==> config.mk <==
export PLATFORM = asap7
export DESIGN_NAME = spi_master_mcs_flat
export DESIGN_NICKNAME = d
export VERILOG_FILES = /design/src/rtl/spi_master_mcs_if.sv /design/src/rtl/spi_master_mcs.sv /design/src/flat_wrapper.sv
export SDC_FILE = /design/constraint.sdc
export NUM_CORES = 1
export LEC_CHECK = 0
export ABC_AREA = 1
export BUFFER_PORTS_ARGS = -buffer_cell BUFx2_ASAP7_75t_R
export CORE_MARGIN = 1.2
export CORE_UTILIZATION = 35
export CORNER = TC
export DETAILED_ROUTE_END_ITERATION = 12
export GPL_TIMING_DRIVEN = 0
export HOLD_SLACK_MARGIN = 10.0
export PLACE_DENSITY_LB_ADDON = 0.12
export SLEW_MARGIN = 0
export SYNTH_ARGS = -nofsm -noshare
export SYNTH_HDL_FRONTEND = slang
export SYNTH_SLANG_ARGS = --single-unit
export TNS_END_PERCENT = 5
==> constraint.sdc <==
# times in ps, capacitances in fF
create_clock -name i_clk -period 280 [get_ports i_clk]
set_input_delay 42 -clock i_clk [delete_from_list [all_inputs] [get_ports i_clk]]
set_output_delay 42 -clock i_clk [all_outputs]
set_load 1 [all_outputs]
==> src/rtl/spi_master_mcs_if.sv <==
// spi_master_mcs_if
//   Client-side word stream bundle for spi_master_mcs.
//   Signal names match the original flat port names so the client-side
//   wiring reads the same as before.
//   Signals:
//     i_TX_BYTE   word to transmit
//     i_TX_DE     TX valid; accepted when i_TX_DE & o_TX_READY
//     o_TX_READY  master can accept a word this cycle
//     i_CS_SEL    target chip-select index, latched at the first accept of a frame
//     i_HOLD_CS   latched per word; 1 keeps CS asserted after this word
//     o_RX_BYTE   last received word
//     o_RX_DE     one-cycle pulse, o_RX_BYTE valid
//   Modports:
//     master  used by spi_master_mcs
//     slave   used by the word-stream client
interface spi_master_mcs_if #(
    parameter int DWIDTH = 8,
    parameter int NUM_CS = 4
);
    localparam int SELW = (NUM_CS > 1) ? $clog2(NUM_CS) : 1;

    logic [DWIDTH-1:0] i_TX_BYTE;
    logic              i_TX_DE;
    logic              o_TX_READY;
    logic [SELW-1:0]   i_CS_SEL;
    logic              i_HOLD_CS;
    logic [DWIDTH-1:0] o_RX_BYTE;
    logic              o_RX_DE;

    modport master (
        input  i_TX_BYTE, i_TX_DE, i_CS_SEL, i_HOLD_CS,
        output o_TX_READY, o_RX_BYTE, o_RX_DE
    );

    modport slave (
        output i_TX_BYTE, i_TX_DE, i_CS_SEL, i_HOLD_CS,
        input  o_TX_READY, o_RX_BYTE, o_RX_DE
    );
endinterface

==> src/rtl/spi_master_mcs.sv <==
// spi_master_mcs
//   SPI master for all four CPOL/CPHA modes with a programmable SCLK
//   divider, NUM_CS one-hot active-low chip selects and burst transfers
//   that keep CS asserted between words. All outputs are registered.
//   Ports:
//     i_clk          system clock
//     rst_n          asynchronous active-low reset
//     io_bus         word-stream handshake (spi_master_mcs_if.master)
//     clockPolarity  CPOL, sampled in IDLE only
//     clockPhase     CPHA, sampled in IDLE only
//     i_LSB_FIRST    only with SPI_MASTER_MCS_LSB_FIRST_EN; LSB-first shifting
//     o_spi_clk      SCLK
//     i_spi_miso     serial in (already synchronised)
//     o_spi_mosi     serial out
//     o_spi_cs       active-low chip selects, at most one low
//   Build option: define SPI_MASTER_MCS_LSB_FIRST_EN to add i_LSB_FIRST.
module spi_master_mcs #(
    parameter int DWIDTH  = 8,
    parameter int NUM_CS  = 4,
    parameter int CLK_DIV = 4,
    parameter int CS_GAP  = 2
) (
    input  logic              i_clk,
    input  logic              rst_n,
    spi_master_mcs_if.master  io_bus,
    input  logic              clockPolarity,
    input  logic              clockPhase,
`ifdef SPI_MASTER_MCS_LSB_FIRST_EN
    input  logic              i_LSB_FIRST,
`endif
    output logic              o_spi_clk,
    input  logic              i_spi_miso,
    output logic              o_spi_mosi,
    output logic [NUM_CS-1:0] o_spi_cs
);
    localparam int SELW = (NUM_CS > 1) ? $clog2(NUM_CS) : 1;
    localparam int MAXC = (CLK_DIV > CS_GAP) ? CLK_DIV : CS_GAP;
    localparam int CW   = $clog2(MAXC + 1);
    localparam int EW   = $clog2(2 * DWIDTH + 1);

    typedef enum logic [2:0] {IDLE, SETUP, SHIFT, BURST_WAIT, GAP} state_t;

    state_t            r_state;
    state_t            w_next;
    logic [CW-1:0]     r_cnt;
    logic [EW-1:0]     r_edge;
    logic              r_cpol;
    logic              r_cpha;
    logic              r_lsb;
    logic              r_hold;
    logic [DWIDTH-1:0] r_tx;
    logic [DWIDTH-1:0] r_rx;

    logic              w_lsb_in;
    logic              w_accept;
    logic              w_setup_done;
    logic              w_tick;
    logic              w_done;
    logic              w_gap_done;
    logic              w_lead;
    logic              w_sample;
    logic              w_shift;
    logic              w_ld_cpha;
    logic              w_ld_lsb;
    logic              w_ld_bit;
    logic [DWIDTH-1:0] w_ld_rest;
    logic              w_tx_bit;
    logic [DWIDTH-1:0] w_tx_rest;
    logic [DWIDTH-1:0] w_rx_next;
    logic [NUM_CS-1:0] w_cs_dec;

`ifdef SPI_MASTER_MCS_LSB_FIRST_EN
    assign w_lsb_in = i_LSB_FIRST;
`else
    assign w_lsb_in = 1'b0;
`endif

    // o_TX_READY is only ever high in IDLE or BURST_WAIT, so it doubles
    // as the state qualifier for an accept.
    assign w_accept     = io_bus.i_TX_DE & io_bus.o_TX_READY;
    assign w_setup_done = (r_cnt == CW'(CLK_DIV - 1));
    assign w_tick       = (r_cnt == CW'(CLK_DIV - 1)) && (r_edge != EW'(2 * DWIDTH));
    assign w_done       = (r_edge == EW'(2 * DWIDTH)) && (r_cnt == CW'(CLK_DIV));
    assign w_gap_done   = (r_cnt == CW'(CS_GAP - 1));

    // Edge index is even for leading edges (first edge of each SCLK period).
    assign w_lead   = ~r_edge[0];
    assign w_sample = r_cpha ? ~w_lead : w_lead;
    // CPHA=0 already put the first bit out at accept, so the final trailing
    // edge has nothing left to shift.
    assign w_shift  = r_cpha ? w_lead : (~w_lead && (r_edge != EW'(2 * DWIDTH - 1)));

    // A burst word reuses the mode latched at the start of the frame.
    assign w_ld_cpha = (r_state == IDLE) ? clockPhase : r_cpha;
    assign w_ld_lsb  = (r_state == IDLE) ? w_lsb_in   : r_lsb;
    assign w_ld_bit  = w_ld_lsb ? io_bus.i_TX_BYTE[0] : io_bus.i_TX_BYTE[DWIDTH-1];
    assign w_ld_rest = w_ld_lsb ? (io_bus.i_TX_BYTE >> 1) : (io_bus.i_TX_BYTE << 1);
    assign w_tx_bit  = r_lsb ? r_tx[0] : r_tx[DWIDTH-1];
    assign w_tx_rest = r_lsb ? (r_tx >> 1) : (r_tx << 1);
    // LSB-first fills from the top so the word ends up in natural order.
    assign w_rx_next = r_lsb ? {i_spi_miso, r_rx[DWIDTH-1:1]}
                             : {r_rx[DWIDTH-2:0], i_spi_miso};

    // Out-of-range selects match nothing and leave every CS high.
    always_comb begin
        w_cs_dec = '1;
        for (int unsigned i = 0; i < NUM_CS; i++) begin
            if (io_bus.i_CS_SEL == SELW'(i)) begin
                w_cs_dec[i] = 1'b0;
            end
        end
    end

    always_ff @(posedge i_clk or negedge rst_n) begin
        if (!rst_n) begin
            r_state <= IDLE;
        end else begin
            r_state <= w_next;
        end
    end

    always_comb begin
        w_next = r_state;
        case (r_state)
            IDLE:       if (w_accept)     w_next = SETUP;
            SETUP:      if (w_setup_done) w_next = SHIFT;
            SHIFT:      if (w_done)       w_next = r_hold ? BURST_WAIT : GAP;
            BURST_WAIT: if (w_accept)     w_next = SETUP;
            GAP:        if (w_gap_done)   w_next = IDLE;
            default:                      w_next = IDLE;
        endcase
    end

    always_ff @(posedge i_clk or negedge rst_n) begin
        if (!rst_n) begin
            r_cnt             <= '0;
            r_edge            <= '0;
            r_cpol            <= 1'b0;
            r_cpha            <= 1'b0;
            r_lsb             <= 1'b0;
            r_hold            <= 1'b0;
            r_tx              <= '0;
            r_rx              <= '0;
            o_spi_clk         <= 1'b0;
            o_spi_mosi        <= 1'b0;
            o_spi_cs          <= '1;
            io_bus.o_RX_BYTE  <= '0;
            io_bus.o_RX_DE    <= 1'b0;
            io_bus.o_TX_READY <= 1'b0;
        end else begin
            io_bus.o_RX_DE    <= 1'b0;
            io_bus.o_TX_READY <= (w_next == IDLE) || (w_next == BURST_WAIT);

            case (r_state)
                IDLE: begin
                    r_cpol    <= clockPolarity;
                    r_cpha    <= clockPhase;
                    r_lsb     <= w_lsb_in;
                    o_spi_clk <= clockPolarity;
                    if (w_accept) begin
                        o_spi_cs <= w_cs_dec;
                    end
                end
                SETUP: begin
                    r_cnt <= w_setup_done ? '0 : r_cnt + CW'(1);
                end
                SHIFT: begin
                    if (w_tick) begin
                        o_spi_clk <= ~o_spi_clk;
                        r_edge    <= r_edge + EW'(1);
                        r_cnt     <= '0;
                        if (w_sample) begin
                            r_rx <= w_rx_next;
                        end
                        if (w_shift) begin
                            o_spi_mosi <= w_tx_bit;
                            r_tx       <= w_tx_rest;
                        end
                    end else if (w_done) begin
                        io_bus.o_RX_DE   <= 1'b1;
                        io_bus.o_RX_BYTE <= r_rx;
                        r_cnt            <= '0;
                        if (!r_hold) begin
                            o_spi_cs <= '1;
                        end
                    end else begin
                        r_cnt <= r_cnt + CW'(1);
                    end
                end
                BURST_WAIT: begin
                    o_spi_clk <= r_cpol;
                end
                GAP: begin
                    o_spi_cs  <= '1;
                    o_spi_clk <= r_cpol;
                    r_cnt     <= w_gap_done ? '0 : r_cnt + CW'(1);
                end
                default: begin
                    o_spi_cs <= '1;
                end
            endcase

            // Word load shared by the first accept of a frame and burst accepts.
            if (w_accept) begin
                r_hold <= io_bus.i_HOLD_CS;
                r_cnt  <= '0;
                r_edge <= '0;
                r_rx   <= '0;
                if (!w_ld_cpha) begin
                    o_spi_mosi <= w_ld_bit;
                    r_tx       <= w_ld_rest;
                end else begin
                    r_tx <= io_bus.i_TX_BYTE;
                end
            end
        end
    end
endmodule

==> src/flat_wrapper.sv <==
// flat-port wrapper written by rule: the top's interface ports become plain ports
module spi_master_mcs_flat 
#(
    parameter int DWIDTH  = 8,
    parameter int NUM_CS  = 4,
    parameter int CLK_DIV = 4,
    parameter int CS_GAP  = 2
)
  (i_clk, rst_n, clockPolarity, clockPhase, o_spi_clk, i_spi_miso, o_spi_mosi, o_spi_cs, io_bus_i_TX_BYTE, io_bus_i_TX_DE, io_bus_i_CS_SEL, io_bus_i_HOLD_CS, io_bus_o_TX_READY, io_bus_o_RX_BYTE, io_bus_o_RX_DE);
  spi_master_mcs_if #(.DWIDTH(DWIDTH), .NUM_CS(NUM_CS)) io_bus_i ();
  input  logic i_clk;
  input  logic rst_n;
  input  logic clockPolarity;
  input  logic clockPhase;
  output logic o_spi_clk;
  input  logic i_spi_miso;
  output logic o_spi_mosi;
  output logic [NUM_CS-1:0] o_spi_cs;
  input wire logic [$bits(io_bus_i.i_TX_BYTE)-1:0] io_bus_i_TX_BYTE;
  input wire logic [$bits(io_bus_i.i_TX_DE)-1:0] io_bus_i_TX_DE;
  input wire logic [$bits(io_bus_i.i_CS_SEL)-1:0] io_bus_i_CS_SEL;
  input wire logic [$bits(io_bus_i.i_HOLD_CS)-1:0] io_bus_i_HOLD_CS;
  output wire logic [$bits(io_bus_i.o_TX_READY)-1:0] io_bus_o_TX_READY;
  output wire logic [$bits(io_bus_i.o_RX_BYTE)-1:0] io_bus_o_RX_BYTE;
  output wire logic [$bits(io_bus_i.o_RX_DE)-1:0] io_bus_o_RX_DE;
  assign io_bus_i.i_TX_BYTE = io_bus_i_TX_BYTE;
  assign io_bus_i.i_TX_DE = io_bus_i_TX_DE;
  assign io_bus_i.i_CS_SEL = io_bus_i_CS_SEL;
  assign io_bus_i.i_HOLD_CS = io_bus_i_HOLD_CS;
  assign io_bus_o_TX_READY = io_bus_i.o_TX_READY;
  assign io_bus_o_RX_BYTE = io_bus_i.o_RX_BYTE;
  assign io_bus_o_RX_DE = io_bus_i.o_RX_DE;
  spi_master_mcs #(.DWIDTH(DWIDTH), .NUM_CS(NUM_CS), .CLK_DIV(CLK_DIV), .CS_GAP(CS_GAP)) u_core (.i_clk(i_clk), .rst_n(rst_n), .io_bus(io_bus_i), .clockPolarity(clockPolarity), .clockPhase(clockPhase), .o_spi_clk(o_spi_clk), .i_spi_miso(i_spi_miso), .o_spi_mosi(o_spi_mosi), .o_spi_cs(o_spi_cs));
endmodule
# Yosys cells after proc, flatten, opt, wreduce, memory -nomap -nowiden
# Index checks and enable logic that the tools add are counted.
totals:
  ram_bits: 0
  mem_count: 0
  output_inout_bits: 16
  latchBits: 0
  regBits: 47
  word_cells: 115
  rom_bits: 0
  input_bits: 17
classes:
  n_addsub: 2
  n_div: 0
  bitwise: 5
  mux: 52
  n_reduce_logical: 22
  shifts: 0
  mul: 0
  eq_ne: 19
  magnitude_cmp: 0
ops:
  columns: ["op", "count"]
  rows:
  - ["8-bit 2-to-1 mux", 12]
  - ["3-bit 2-to-1 mux", 10]
  - ["1-bit 2-to-1 mux", 19]
  - ["4-bit 2-to-1 mux", 4]
  - ["5-bit 2-to-1 mux", 3]
  - ["3-bit by 2-bit == test with 1-bit output, second input constant", 4]
  - ["3-bit one-hot mux with 4 select lines", 1]
  - ["4-bit one-hot mux with 3 select lines", 1]
  - ["3-bit one-hot mux with 3 select lines", 1]
  - ["3-bit AND reduction", 3]
  - ["2-bit nonzero test", 4]
  - ["3-bit by 1-bit == test with 1-bit output, second input constant", 2]
  - ["3-bit == test, second input constant", 2]
  - ["3-bit zero test", 2]
  - ["2-bit by 1-bit inequality test with 1-bit output, second input constant", 3]
  - ["2-bit OR reduction", 3]
  - ["5-bit by 1-bit adder with 5-bit output, second input constant", 1]
  - ["5-bit == test, second input constant", 1]
  - ["5-bit by 4-bit inequality test with 1-bit output, second input constant", 1]
  - ["5-bit inequality test, second input constant", 1]
  - ["5-bit AND reduction", 1]
  - ["2-bit == test, second input constant", 2]
  - ["2-bit inequality test, second input constant", 2]
  - ["1-bit inverter", 4]
  - ["other kinds (10)", 13]

# Longest topological paths before layout
# Gate-level depths: netlist of run 1.
logic_depth:
  depth_word: 8
  depth_mapped: 10
  ltp_nobuf: 9

# Worst setup path before layout of run 1
# OpenSTA, ideal clock, no wires.
synth_timing:
  kind: "register to register"
  from: "register u_core.r_state[1]"
  to: "register u_core.r_tx[4]"
  setup_ps: 23.8
  path_buffers: 1
  slack_ps: -0.2
  stages_incl_launch_ff: 11
  t_arrival_ps: 256.4
  synth_period_minus_slack_ps: 280.2
  t_required_ps: 256.2
  path_cell_list: "DFFASRHQNx1 > NAND2x2 > NOR2x2 > INVx2 > OAI21x1 > BUFx6f > INVx6 > NAND2x1 > AOI21x1 > NOR2x1 > NAND2x1"
synth_via:
  word_cells_on_any_way: 9
  cone_classes: "eq/ne: 1; mux: 5; reduce/logical: 3"
synth_lines:
  columns: ["element", "line_no", "text"]
  rows:
  - ["start, declared", "spi_master_mcs.sv:43", "state_t r_state;"]
  - ["start signal, assigned", "spi_master_mcs.sv:118", "r_state <= w_next;"]
  - ["3-bit zero test", "spi_master_mcs.sv:94", "assign w_ld_cpha = (r_state == IDLE) ? clockPhase : r_cpha;"]
  - ["1-bit 2-to-1 mux", "spi_master_mcs.sv:94", null]
  - ["net u_core.w_ld_cpha", "spi_master_mcs.sv:63", "logic w_ld_cpha;"]
  - ["8-bit 2-to-1 mux", "spi_master_mcs.sv:209", "if (!w_ld_cpha) begin"]
  - ["8-bit 2-to-1 mux", "spi_master_mcs.sv:204", "if (w_accept) begin"]
  - ["end signal, assigned", "spi_master_mcs.sv:177", "r_tx <= w_tx_rest;"]
  - ["end signal, assigned", "spi_master_mcs.sv:211", "r_tx <= w_ld_rest;"]
  - ["end signal, assigned", "spi_master_mcs.sv:213", "r_tx <= io_bus.i_TX_BYTE;"]
  - ["end, declared", "spi_master_mcs.sv:51", "logic [DWIDTH-1:0] r_tx;"]
# The timed path passes the listed nets, and every way through them passes these cells.
# A chain may end at the register's enable or synchronous reset.

# Worst setup path in the final report of run 1
layout_timing:
  from: "register u_core.r_state[1]"
  to: "register u_core.r_tx[0]"
layout_via:
  elab_chain_cells: 5
  word_cells_on_any_way: 9
  cone_classes: "eq/ne: 1; mux: 5; reduce/logical: 3"
layout_rtl:
  columns: ["element", "line_no"]
  rows:
  - ["3-bit zero test", "spi_master_mcs.sv:94"]
  - ["1-bit 2-to-1 mux", null]
  - ["8-bit 2-to-1 mux", null]
  - ["8-bit 2-to-1 mux", "spi_master_mcs.sv:209"]
  - ["8-bit 2-to-1 mux", "spi_master_mcs.sv:204"]
# Several ways; a longest one is shown, not always the timed one.

==> metrics.md, run 1 <==
| Metric | Value |
|---|---|
| Psw | between 400 and 500 uW |
| Top cells by area, synth | DFFASRHQNx1, NAND2x1, OAI21x1, NOR2x1, INVx1 |
| DRT iter0 DRCs | 53 |
| Fraction of the cycle the final worst path needs | 0.986 |
| Antenna diodes | 0 |
| Power per cell area | 15600 nW/um^2 |
| Count leader, synth | NAND2x1 |
| Die area | approximately 200 um^2 |
| Port Buffers | 32 |
| Initial Util | 0.357 |
| CTS tree | built |
| Hold Path Class | in2reg |
| Setup crit end kind | flip-flop |
| Relative slew slack | 0.303 |
| Main synth FF type | DFFASRHQNx1 |
| IO Count | 33 |
| Post-synthesis async set-or-reset flop share | 1.00 |
| Syn Inst Count | 377 |
| Grt ovf | 0 |
| First-pass GRT wire length | between 1.5 and 2 mm |
| Critical path fanouts, max | 5 |
| Core area | around 140 um^2 |
| Max Cap Viol | 0 |
| Routed vias | 3313 |
| RSZ-0062 raised after global routing | yes |
| TritonCTS Sinks | 47 |
| Post-synthesis sequential area ratio | 0.367 |
| Clk Latency, worst-skew pair | 61 ps |
| Netlist Area Pre-Place | approximately 49 um^2 |
| Comb power frac | 0.611 |
| Syn_area_per_cell | 0.129 um^2 |
| Worst-margin pin slew | about 220 ps |
| Die Span Y | 14.2 um |
| Sequential share of power | 0.265 |
| Final Setup Violations | 0 |
| GR Util All Layers | 0.0601 |
| Sw frac | 0.476 |
| HPWL Detailed | 702 um |
| DR DRC count | 0 |
| Required @ worst endpoint | between 300 and 400 ps |
| CTS root buf | BUFx4 |
| Final hold slack | about 15 ps |
| Max VDD drop | roughly 3.8 mV |
| Inst Count DP | about 540 |
| Synth Warn # | 1 |
| #FFs+latches synth | 47 |
| Final Skew | ~3.8 ps |
| FP Rows | between 40 and 50 |
| Drt pass-1 iters | 4 |
| Clk pwr share | 0.124 |
| Final Max Slew Viols | 0 |
| Vias per cell | approximately 5.7 |
| Post-synth cell types | 28 |
| Top cell types by occurrence after synthesis | NAND2x1, INVx1, DFFASRHQNx1, NOR2x1, OAI21x1 |
| WL M3 | ~450 um |
| Top cell type's share of synthesized area | 0.367 |
| Area growth, synth to finish | 21.9% |
| H-tree depth | 2 |
| Final Util | 0.436 |
| Internal power | slightly below 500 uW |
| CTS buffer count | 5 |
| Largest net degree at the start of global routing | 48 |
| Count of non-filler cells in the finished layout | roughly 580 |
| F_max | 3.62 GHz |
| Minimum clock period | ~280 ps |
| Post-CTS Hold Buffers | 0 |
| Synth area leader | DFFASRHQNx1 |
| DR WL/cell | ~1.6 um |
| Crit path DAT | approximately 320 ps |
| Post-detailed-route count of antenna-violating nets | 0 |
| Startpoint Class | flip-flop |
| Final GP Congestion | a little over 0.5 |
| Clk slew on worst S/H paths | roughly 30 ps |
| Leakage | 0.0444 uW |
| Post-Route WL | 937 um |
| NumNets Final | 507 |
| Routed wl M4 | about 54 um |
| Worst Setup Path Type | reg2reg |
| Die width | 14.2 um |
| M2 Wirelength | 421 um |
| Share of cells above drive strength 1 | 0.265 |
| Final Hold Fails | 0 |
| Vias in the first global route | ~3200 |
| Clock buffer depth | 2 |
| Outcome | complete, no violations |
logic make-up (layout without fill, tap and decap cells):
family / Yosys count / count (layout) / share of synthesized area
flip-flops: 47 / 47 / 0.367
AND/OR/NAND/NOR: 157 / 157 / 0.321
AO/OA/AOI/OAI: 92 / 92 / 0.215
XOR/XNOR: 1 / 1 / 0.00330
buffers and inverters: 79 / 147 / 0.0933
other: 1 / 47 / 0.000900
worst max-delay path, cell delays in order, from the launching register on:
cell and delay [ps]:
DFFASRHQNx1 83, NAND2x2 29, BUFx6f 23, OAI21x1 11, OAI21x1 17, BUFx6f 26, BUFx3 20, NAND2x1 10
AOI21x1 13, OAI21x1 13, NAND2x1 13
metal layers:
layer  up-vias  share of wire  GRT usage
M1        1360              -          -
M2        1854           0.45      0.143
M3          89           0.48      0.116
M4          10          0.058     0.0207
M5           0          0.015     0.0134
M6           0              0          0
M7           -              0          0
metrics by stage:
step	area (um^2)	total power, uW	worst slack [ps]	TNS, ps
global placement	55.4	754	-26.5	-330
finish	59.3	923	3.88	0
global route	59.3	968	-6.68	-49.4
floorplan	50.6	686	0.363	0
CTS	57.2	889	-8.83	-69.5
detailed placement	55.4	758	-27.8	-357
cells in the final DEF (no fill, tap or decap):
cell and n:
INVx1 57, BUFx3 26, INVx3 4, NAND2x1 59, INVx5 2, INVx2 4
AND2x2 19, BUFx2 34, DFFASRHQNx1 47, NAND2x2 5, NOR3x2 2, INVx6 2
AOI22x1 7, OR3x1 7, BUFx4 5, AO21x1 17, OA21x2 7, BUFx6f 10
OR3x2 1, TIEHIx1 47, AND3x1 4, AO22x1 6, XOR2x2 1, BUFx4f 3
NOR2x1 41, AOI21x1 20, NOR3x1 9, OAI21x1 35, NAND3x1 5, NOR2x2 5
final timing paths:
kind | start | endpoint | slack [ps] | depth (start not counted)
min in group asynchronous | rst_n | u_core.r_cnt[1]$_DFFE_PN0P_ | 19 | 1
max in group asynchronous | rst_n | u_core.o_spi_cs[1]$_DFFE_PN1P_ | 170 | 1
min reg2reg | u_core.r_rx[6]$_DFFE_PN0P_ | u_core.r_rx[6]$_DFFE_PN0P_ | 55 | 1
min | io_bus_i_HOLD_CS | u_core.r_hold$_DFFE_PN0P_ | 15 | 3
max | u_core.r_state[1]$_DFF_PN0_ | u_core.r_tx[0]$_DFFE_PN0P_ | 4 | 10
max reg2reg | u_core.r_state[1]$_DFF_PN0_ | u_core.r_tx[0]$_DFFE_PN0P_ | 4 | 10
final cells by class:
cell class                      instances  area, um^2
Buffer                                 13        1.55
Multi-Input combinational cell        250        26.3
Timing Repair Buffer                   60        5.02
Tap cell                               86        2.51
Fill cell                             756        76.8
Clock inverter                          3       0.292
Tie cell                               47        2.06
Sequential cell                        47        17.8
Clock buffer                            5       0.510
Inverter                               66        3.16
sequential cells by signal, indices dropped and copies added (netlist names), 3 cells and up:
name	flops
u_core.r_cnt	3
u_core.r_state	3
u_core.o_spi_cs	4
u_core.io_bus.o_RX_BYTE	8
u_core.r_rx	8
u_core.r_edge	5
u_core.r_tx	8
power by group through the flow:
stage	combinational (uW)	clock, uW	sequential, uW
after CTS	525	118	246
final	564	114	245
after global routing	596	124	248
after floorplan	435	0	250
after detailed placement	504	0	253
after global placement	501	0	253
timing repair:
action | 4_1_cts | 5_1_grt
gates cloned | 0 | 1
endpoints found under the setup margin | 32 | 33
setup buffers | 8 | 19
gates resized for setup | 3 | 7
pin swaps | 11 | 8
(Power assumes the default switching activity.)
==> inputs of run 2 (changes only) <==
==> constraint.sdc (replaced) <==
# times in ps, capacitances in fF
create_clock -name i_clk -period 269 [get_ports i_clk]
set_input_delay 40.35 -clock i_clk [delete_from_list [all_inputs] [get_ports i_clk]]
set_output_delay 40.35 -clock i_clk [all_outputs]
set_load 1 [all_outputs]
==> metrics.md, run 2 (synthesis results as in run 1) <==
| Metric | Value |
|---|---|
| H-tree depth | 2 |
| Final Hold Fails | 0 |
| First-pass GRT wire length | approximately 1.5 mm |
| Outcome | finished with violations |
| Power per cell area | about 16000 nW/um^2 |
| Grt ovf | 0 |
| Worst path slowest cell | DFFASRHQNx1 |
| Initial Util | 0.357 |
| Clk slew on worst S/H paths | 27 ps |
| Top flop regs | u_core.io_bus.o_RX_BYTE x8, u_core.r_rx x8, u_core.r_tx x8 |
| # fillers | roughly 770 |
| Area growth, synth to finish | 21.1% |
| TritonCTS Sinks | 47 |
| Crit path to | u_core.r_tx[7]$_DFFE_PN0P_ |
| Relative slew slack | 0.303 |
| DRT iter0 DRCs | 32 |
| Clk pwr share | 0.114 |
| Die area | a little over 200 um^2 |
| NumNets Final | 500 |
| Commonest non-fill, non-tap cell in the layout | NAND2x1 |
| Placed cell areas | ~55 um^2 |
| Cell area after layout | a little under 60 um^2 |
| Hold Path Class | in2reg |
| Drt pass-1 iters | 2 |
| Final Max Slew Viols | 0 |
| Instance count on the critical path | 9 |
| Largest net degree at the start of global routing | 48 |
| F_max | between 3 and 4 GHz |
| GR Util All Layers | 0.0582 |
| RR Endpoint | u_core.r_tx[7]$_DFFE_PN0P_ |
| Clock buffer depth | 2 |
| Critical-path cell list | INVx2 -> BUFx6f -> OAI21x1 -> BUFx3 -> AND2x4 -> NAND2x1 -> AOI21x1 -> OAI21x1 -> NAND2x1 |
| Internal power | about 490 uW |
| Final setup margin | -6.77 ps |
| Antenna diodes | 0 |
| Register-to-Register Path Depth | 9 |
| Count of non-filler cells in the finished layout | between 500 and 600 |
| RR Startpoint | u_core.r_state[2]$_DFF_PN0_ |
| Comb power frac | 0.613 |
| Sequential share of power | 0.273 |
| Core area | 136 um^2 |
| Leakage | around 0.044 uW |
| DR WL/cell | around 1.6 um |
| Setup crit end kind | flip-flop |
| CTS tree | built |
| IO Count | 33 |
| Startpoint Class | flip-flop |
| Final Skew | around 3.9 ps |
| Pre-CTS setup slack | -34.5 ps |
| Die width | 14.2 um |
| Commonest non-fill, non-tap cells in the layout | NAND2x1, INVx1, DFFASRHQNx1, TIEHIx1, NOR2x1 |
| RSZ-0062 raised after global routing | yes |
| Share of cells above drive strength 1 | 0.255 |
| Sw frac | 0.474 |
| Max VDD drop | 3.44 mV |
| Routed vias | 3241 |
| Clk Latency, worst-skew pair | between 50 and 60 ps |
| Final GP Congestion | between 0.5 and 0.6 |
| Die Span Y | ~14 um |
| Post-detailed-route count of antenna-violating nets | 0 |
| Inst Count DP | between 500 and 600 |
| Port Buffers | 32 |
| CTS buffer count | 5 |
| Worst Setup Path Type | reg2reg |
| FP Rows | 43 |
| CP bufs+invs | 3 |
| Final Setup Violations | 15 |
| Worst Setup SP | u_core.r_state[2]$_DFF_PN0_ |
| Post-Route WL | 908 um |
| Vias per cell | 5.70 |
| Fraction of the cycle the final worst path needs | 1.03 |
| Reg2reg setup slack | -7 ps |
| CTS root buf | BUFx4 |
| Vias in the first global route | roughly 3100 |
| Violated checks | setup timing |
| Largest stage delay on the critical path | 77 ps |
| Psw | roughly 440 uW |
| Crit path DAT | approximately 320 ps |
| Required @ worst endpoint | roughly 310 ps |
| DR DRC count | 0 |
| Minimum clock period | ~280 ps |
| HPWL Detailed | approximately 680 um |
| Critical path fanouts, max | 5 |
| Max Cap Viol | 0 |
| Worst-margin pin slew | between 200 and 250 ps |
| Crit path max-delay family | buffers and inverters |
==> run 2: cell types whose count changed in the layout (fill, tap and decap cells not counted), sizes merged <==
| cell | previous run | this run |
|---|---|---|
| BUF | 78 | 71 |
| INV | 69 | 68 |
==> run 2: per-stage QoR <==
step	hold WS (ps)	util	total power (uW)	setup TNS (ps)
2_1_floorplan	13.7	-	710	-87.1
3_3_place_gp	56.0	0.408	781	-617
3_5_place_dp	56.7	0.408	784	-641
4_1_cts	14.5	0.427	935	-46.7
5_1_grt	14.6	0.433	978	-293
6_report	16.5	0.433	934	-42.3
==> run 2: layout make-up <==
cell class | instances | area [um^2] | area share
flip-flops and latches | 47 | 17.8 | 0.303
well taps | 86 | 2.51 | 0.0426
inverters | 66 | 3.15 | 0.0535
tie cells | 47 | 2.06 | 0.0349
clock buffers | 5 | 0.510 | 0.00867
plain buffers | 13 | 1.53 | 0.0260
clock inverters | 2 | 0.160 | 0.00272
repair buffers | 53 | 4.55 | 0.0773
multi-input cells | 250 | 26.6 | 0.452
==> run 2: per-layer routing <==
metal,wire [um],track usage,vias to the layer above
M7,0,0,-
M6,0,0,0
M5,16,0.0130,0
M4,43,0.0148,11
M3,431,0.116,68
M2,417,0.139,1816
M1,-,-,1346
==> run 2: worst min-delay path by stage <==
stage                                     endpoint                        from  cells past startpoint  slack [ps]
finish                   u_core.r_hold$_DFFE_PN0P_            io_bus_i_HOLD_CS                      3          16
global route             u_core.r_hold$_DFFE_PN0P_            io_bus_i_HOLD_CS                      3          15
global placement        u_core.r_rx[6]$_DFFE_PN0P_  u_core.r_rx[6]$_DFFE_PN0P_                      1          56
floorplan           u_core.o_spi_cs[0]$_DFFE_PN1P_                       rst_n                      0          14
detailed placement      u_core.r_rx[7]$_DFFE_PN0P_  u_core.r_rx[7]$_DFFE_PN0P_                      1          57
CTS                      u_core.r_hold$_DFFE_PN0P_            io_bus_i_HOLD_CS                      3          15
==> run 2: power by group through the flow <==
stage | sequential, uW | combinational (uW) | clock [uW]
floorplan | 260 | 450 | 0
global placement | 263 | 518 | 0
detailed placement | 263 | 521 | 0
CTS | 255 | 570 | 110
global route | 257 | 605 | 115
finish | 255 | 573 | 106
==> run 2: worst reg2reg max path, stage by stage (launching register included) <==
cell and delay, ps:
DFFASRHQNx1 77, INVx2 28, BUFx6f 27, OAI21x1 26, BUFx3 33, AND2x4 20
NAND2x1 9, AOI21x1 13, OAI21x1 12, NAND2x1 15
==> run 2: timing repair <==
item | 4_1_cts | 5_1_grt
setup buffers | 15 | 4
hold buffers | 0 | 0
gates resized for setup | 8 | 8
pin swaps | 8 | 24
endpoints found under the hold margin | 0 | 0
endpoints found under the setup margin | 36 | 36
gates cloned | 2 | 0
==> inputs of run 3 (changes only) <==
--- a/config.mk
+++ b/config.mk
@@ -14,6 +14,7 @@
 export GPL_TIMING_DRIVEN = 0
 export HOLD_SLACK_MARGIN = 10.0
 export PLACE_DENSITY_LB_ADDON = 0.12
+export REMOVE_ABC_BUFFERS = 1
 export SLEW_MARGIN = 0
 export SYNTH_ARGS = -nofsm -noshare
 export SYNTH_HDL_FRONTEND = slang
==> metrics.md, run 3 (synthesis results as in run 1) <==
| Metric | Value |
|---|---|
| Die width | 14.2 um |
| RSZ-0062 raised after global routing | yes |
| Final GP Congestion | 0.576 |
| FP Rows | 43 |
| Worst-margin pin slew | roughly 220 ps |
| DRT iter0 DRCs | 51 |
| GR Util All Layers | 0.0592 |
| Routed vias | approximately 3300 |
| M2 Wirelength | about 380 um |
| Crit path DAT | 319 ps |
| Startpoint Class | flip-flop |
| Final setup margin | -5.90 ps |
| Area growth, synth to finish | 21.0% |
| F_max | 3.64 GHz |
| Commonest non-fill, non-tap cell in the layout | NAND2x1 |
| Outcome | finished with violations |
| Port Buffers | 32 |
| CTS root buf | BUFx4 |
| Commonest non-fill, non-tap cells in the layout | NAND2x1, INVx1, DFFASRHQNx1, TIEHIx1, NOR2x1 |
| HPWL Detailed | 642 um |
| TritonCTS Sinks | 47 |
| Initial Util | 0.357 |
| CTS tree | built |
| H-tree depth | 2 |
| Clk Latency, worst-skew pair | just over 60 ps |
| Largest net degree at the start of global routing | between 40 and 50 |
| CTS buffer count | 5 |
| Final Hold Fails | 0 |
| DR WL/cell | 1.57 um |
| WL M3 | 433 um |
| Die area | between 200 and 250 um^2 |
| Final Skew | 3.63 ps |
| Register-to-Register Path Depth | 10 |
| Post-detailed-route count of antenna-violating nets | 0 |
| Setup crit end kind | flip-flop |
| Core area | between 100 and 150 um^2 |
| Worst Setup Path Type | reg2reg |
| Final Util | 0.432 |
| Top flop regs | u_core.io_bus.o_RX_BYTE x8, u_core.r_rx x8, u_core.r_tx x8 |
| Hold Path Class | in2reg |
| Leakage | roughly 0.043 uW |
| IO Count | 33 |
| Count of non-filler cells in the finished layout | between 500 and 600 |
| HP Start | clockPolarity |
| Grt ovf | 0 |
| Fraction of the cycle the final worst path needs | 1.02 |
| Relative slew slack | 0.309 |
| Clk slew on worst S/H paths | 27 ps |
| RR Startpoint | u_core.r_state[1]$_DFF_PN0_ |
| Routed wl M4 | 55 um |
| Required @ worst endpoint | ~310 ps |
| Minimum clock period | 275 ps |
| Critical path fanouts, max | 6 |
| Clock buffer depth | 2 |
| Final Max Slew Viols | 0 |
| Max VDD drop | approximately 4.6 mV |
| Violated checks | setup timing |
| Reg2reg setup slack | -6 ps |
| # fillers | between 700 and 800 |
| Post-Route WL | roughly 900 um |
| Share of cells above drive strength 1 | 0.267 |
| Vias in the first global route | about 3200 |
| Inst Count DP | 528 |
| Drt pass-1 iters | 4 |
| WHS Endpoint | u_core.r_cpol$_DFFE_PN0P_ |
| Top Metal Used | M5 |
| RR Endpoint | u_core.r_tx[6]$_DFFE_PN0P_ |
| Antenna diodes | 0 |
| Worst Setup SP | u_core.r_state[1]$_DFF_PN0_ |
| Vias per cell | just under 6 |
| Die Span Y | approximately 14 um |
| NumNets Final | ~500 |
| Final Setup Violations | 10 |
| Power per cell area | 15900 nW/um^2 |
| DR DRC count | 0 |
| Hold Path Stages | 3 |
| First-pass GRT wire length | 1.50 mm |
| Max Cap Viol | 0 |
run 3: cell types whose count changed in the layout (fill, tap and decap cells not counted), sizes merged:
cell  before  now
BUF       71   72
run 3: stage by stage:
| stage | cell area (um^2) | total power [uW] | hold WS (ps) | setup TNS [ps] | setup WS, ps |
|---|---|---|---|---|---|
| after floorplan | 49.2 | 689 | 13.7 | -438 | -36.5 |
| after global placement | 54.0 | 760 | 56.3 | -1256 | -70.1 |
| after detailed placement | 54.0 | 763 | 56.7 | -1279 | -70.9 |
| after CTS | 58.2 | 941 | 14.7 | -39.5 | -5.46 |
| after global routing | 58.8 | 985 | 13.3 | -215 | -17.1 |
| final | 58.8 | 937 | 17.0 | -19.9 | -5.90 |
run 3: metal layers:
metal,global-route usage,vias up
M7,0,-
M3,0.115,114
M6,0,0
M4,0.0213,21
M5,0.0183,0
M1,-,1346
M2,0.135,1848
run 3: final cells by class:
class / instances / area, um^2 / share of cell area
sequential: 47 / 17.8 / 0.303
inverter: 66 / 3.22 / 0.0548
tap: 86 / 2.51 / 0.0427
clock buffer: 5 / 0.510 / 0.00868
multi-input combinational: 250 / 26.7 / 0.455
clock inverter: 2 / 0.160 / 0.00273
tie: 47 / 2.06 / 0.0350
timing repair buffer: 67 / 5.77 / 0.0982
run 3: worst max-delay path by stage:
stage,end,slack [ps],cells after the start
3_5_place_dp,u_core.r_tx[2]$_DFFE_PN0P_,-71,9
2_1_floorplan,u_core.r_tx[1]$_DFFE_PN0P_,-37,9
4_1_cts,u_core.r_tx[6]$_DFFE_PN0P_,-5,10
6_report,u_core.r_tx[6]$_DFFE_PN0P_,-6,10
3_3_place_gp,u_core.r_tx[6]$_DFFE_PN0P_,-70,9
5_1_grt,u_core.r_tx[6]$_DFFE_PN0P_,-17,10
run 3: worst max-delay path: stages, from the launching register on:
cell and delay (ps):
DFFASRHQNx1 71, BUFx3 29, NAND2x2 18, BUFx3 24, OAI21x1 11, OAI21x1 14, BUFx3 29, OAI21x1 15
AOI21x1 17, NOR2x1 17, NAND2x1 12
run 3: repair_timing:
item	4_1_cts	5_1_grt
pin swaps	17	2
setup buffers	29	4
hold buffers	2	0
gates resized for setup	13	4
setup endpoints to repair	40	26
endpoints found under the hold margin	1	0
run 3: power breakdown:
group          internal [uW]  switching, uW  total (uW)  leakage [uW]
clock                   37.3           70.3         108      0.000776
sequential               228           28.1         256       0.00732
combinational            223            351         574        0.0353
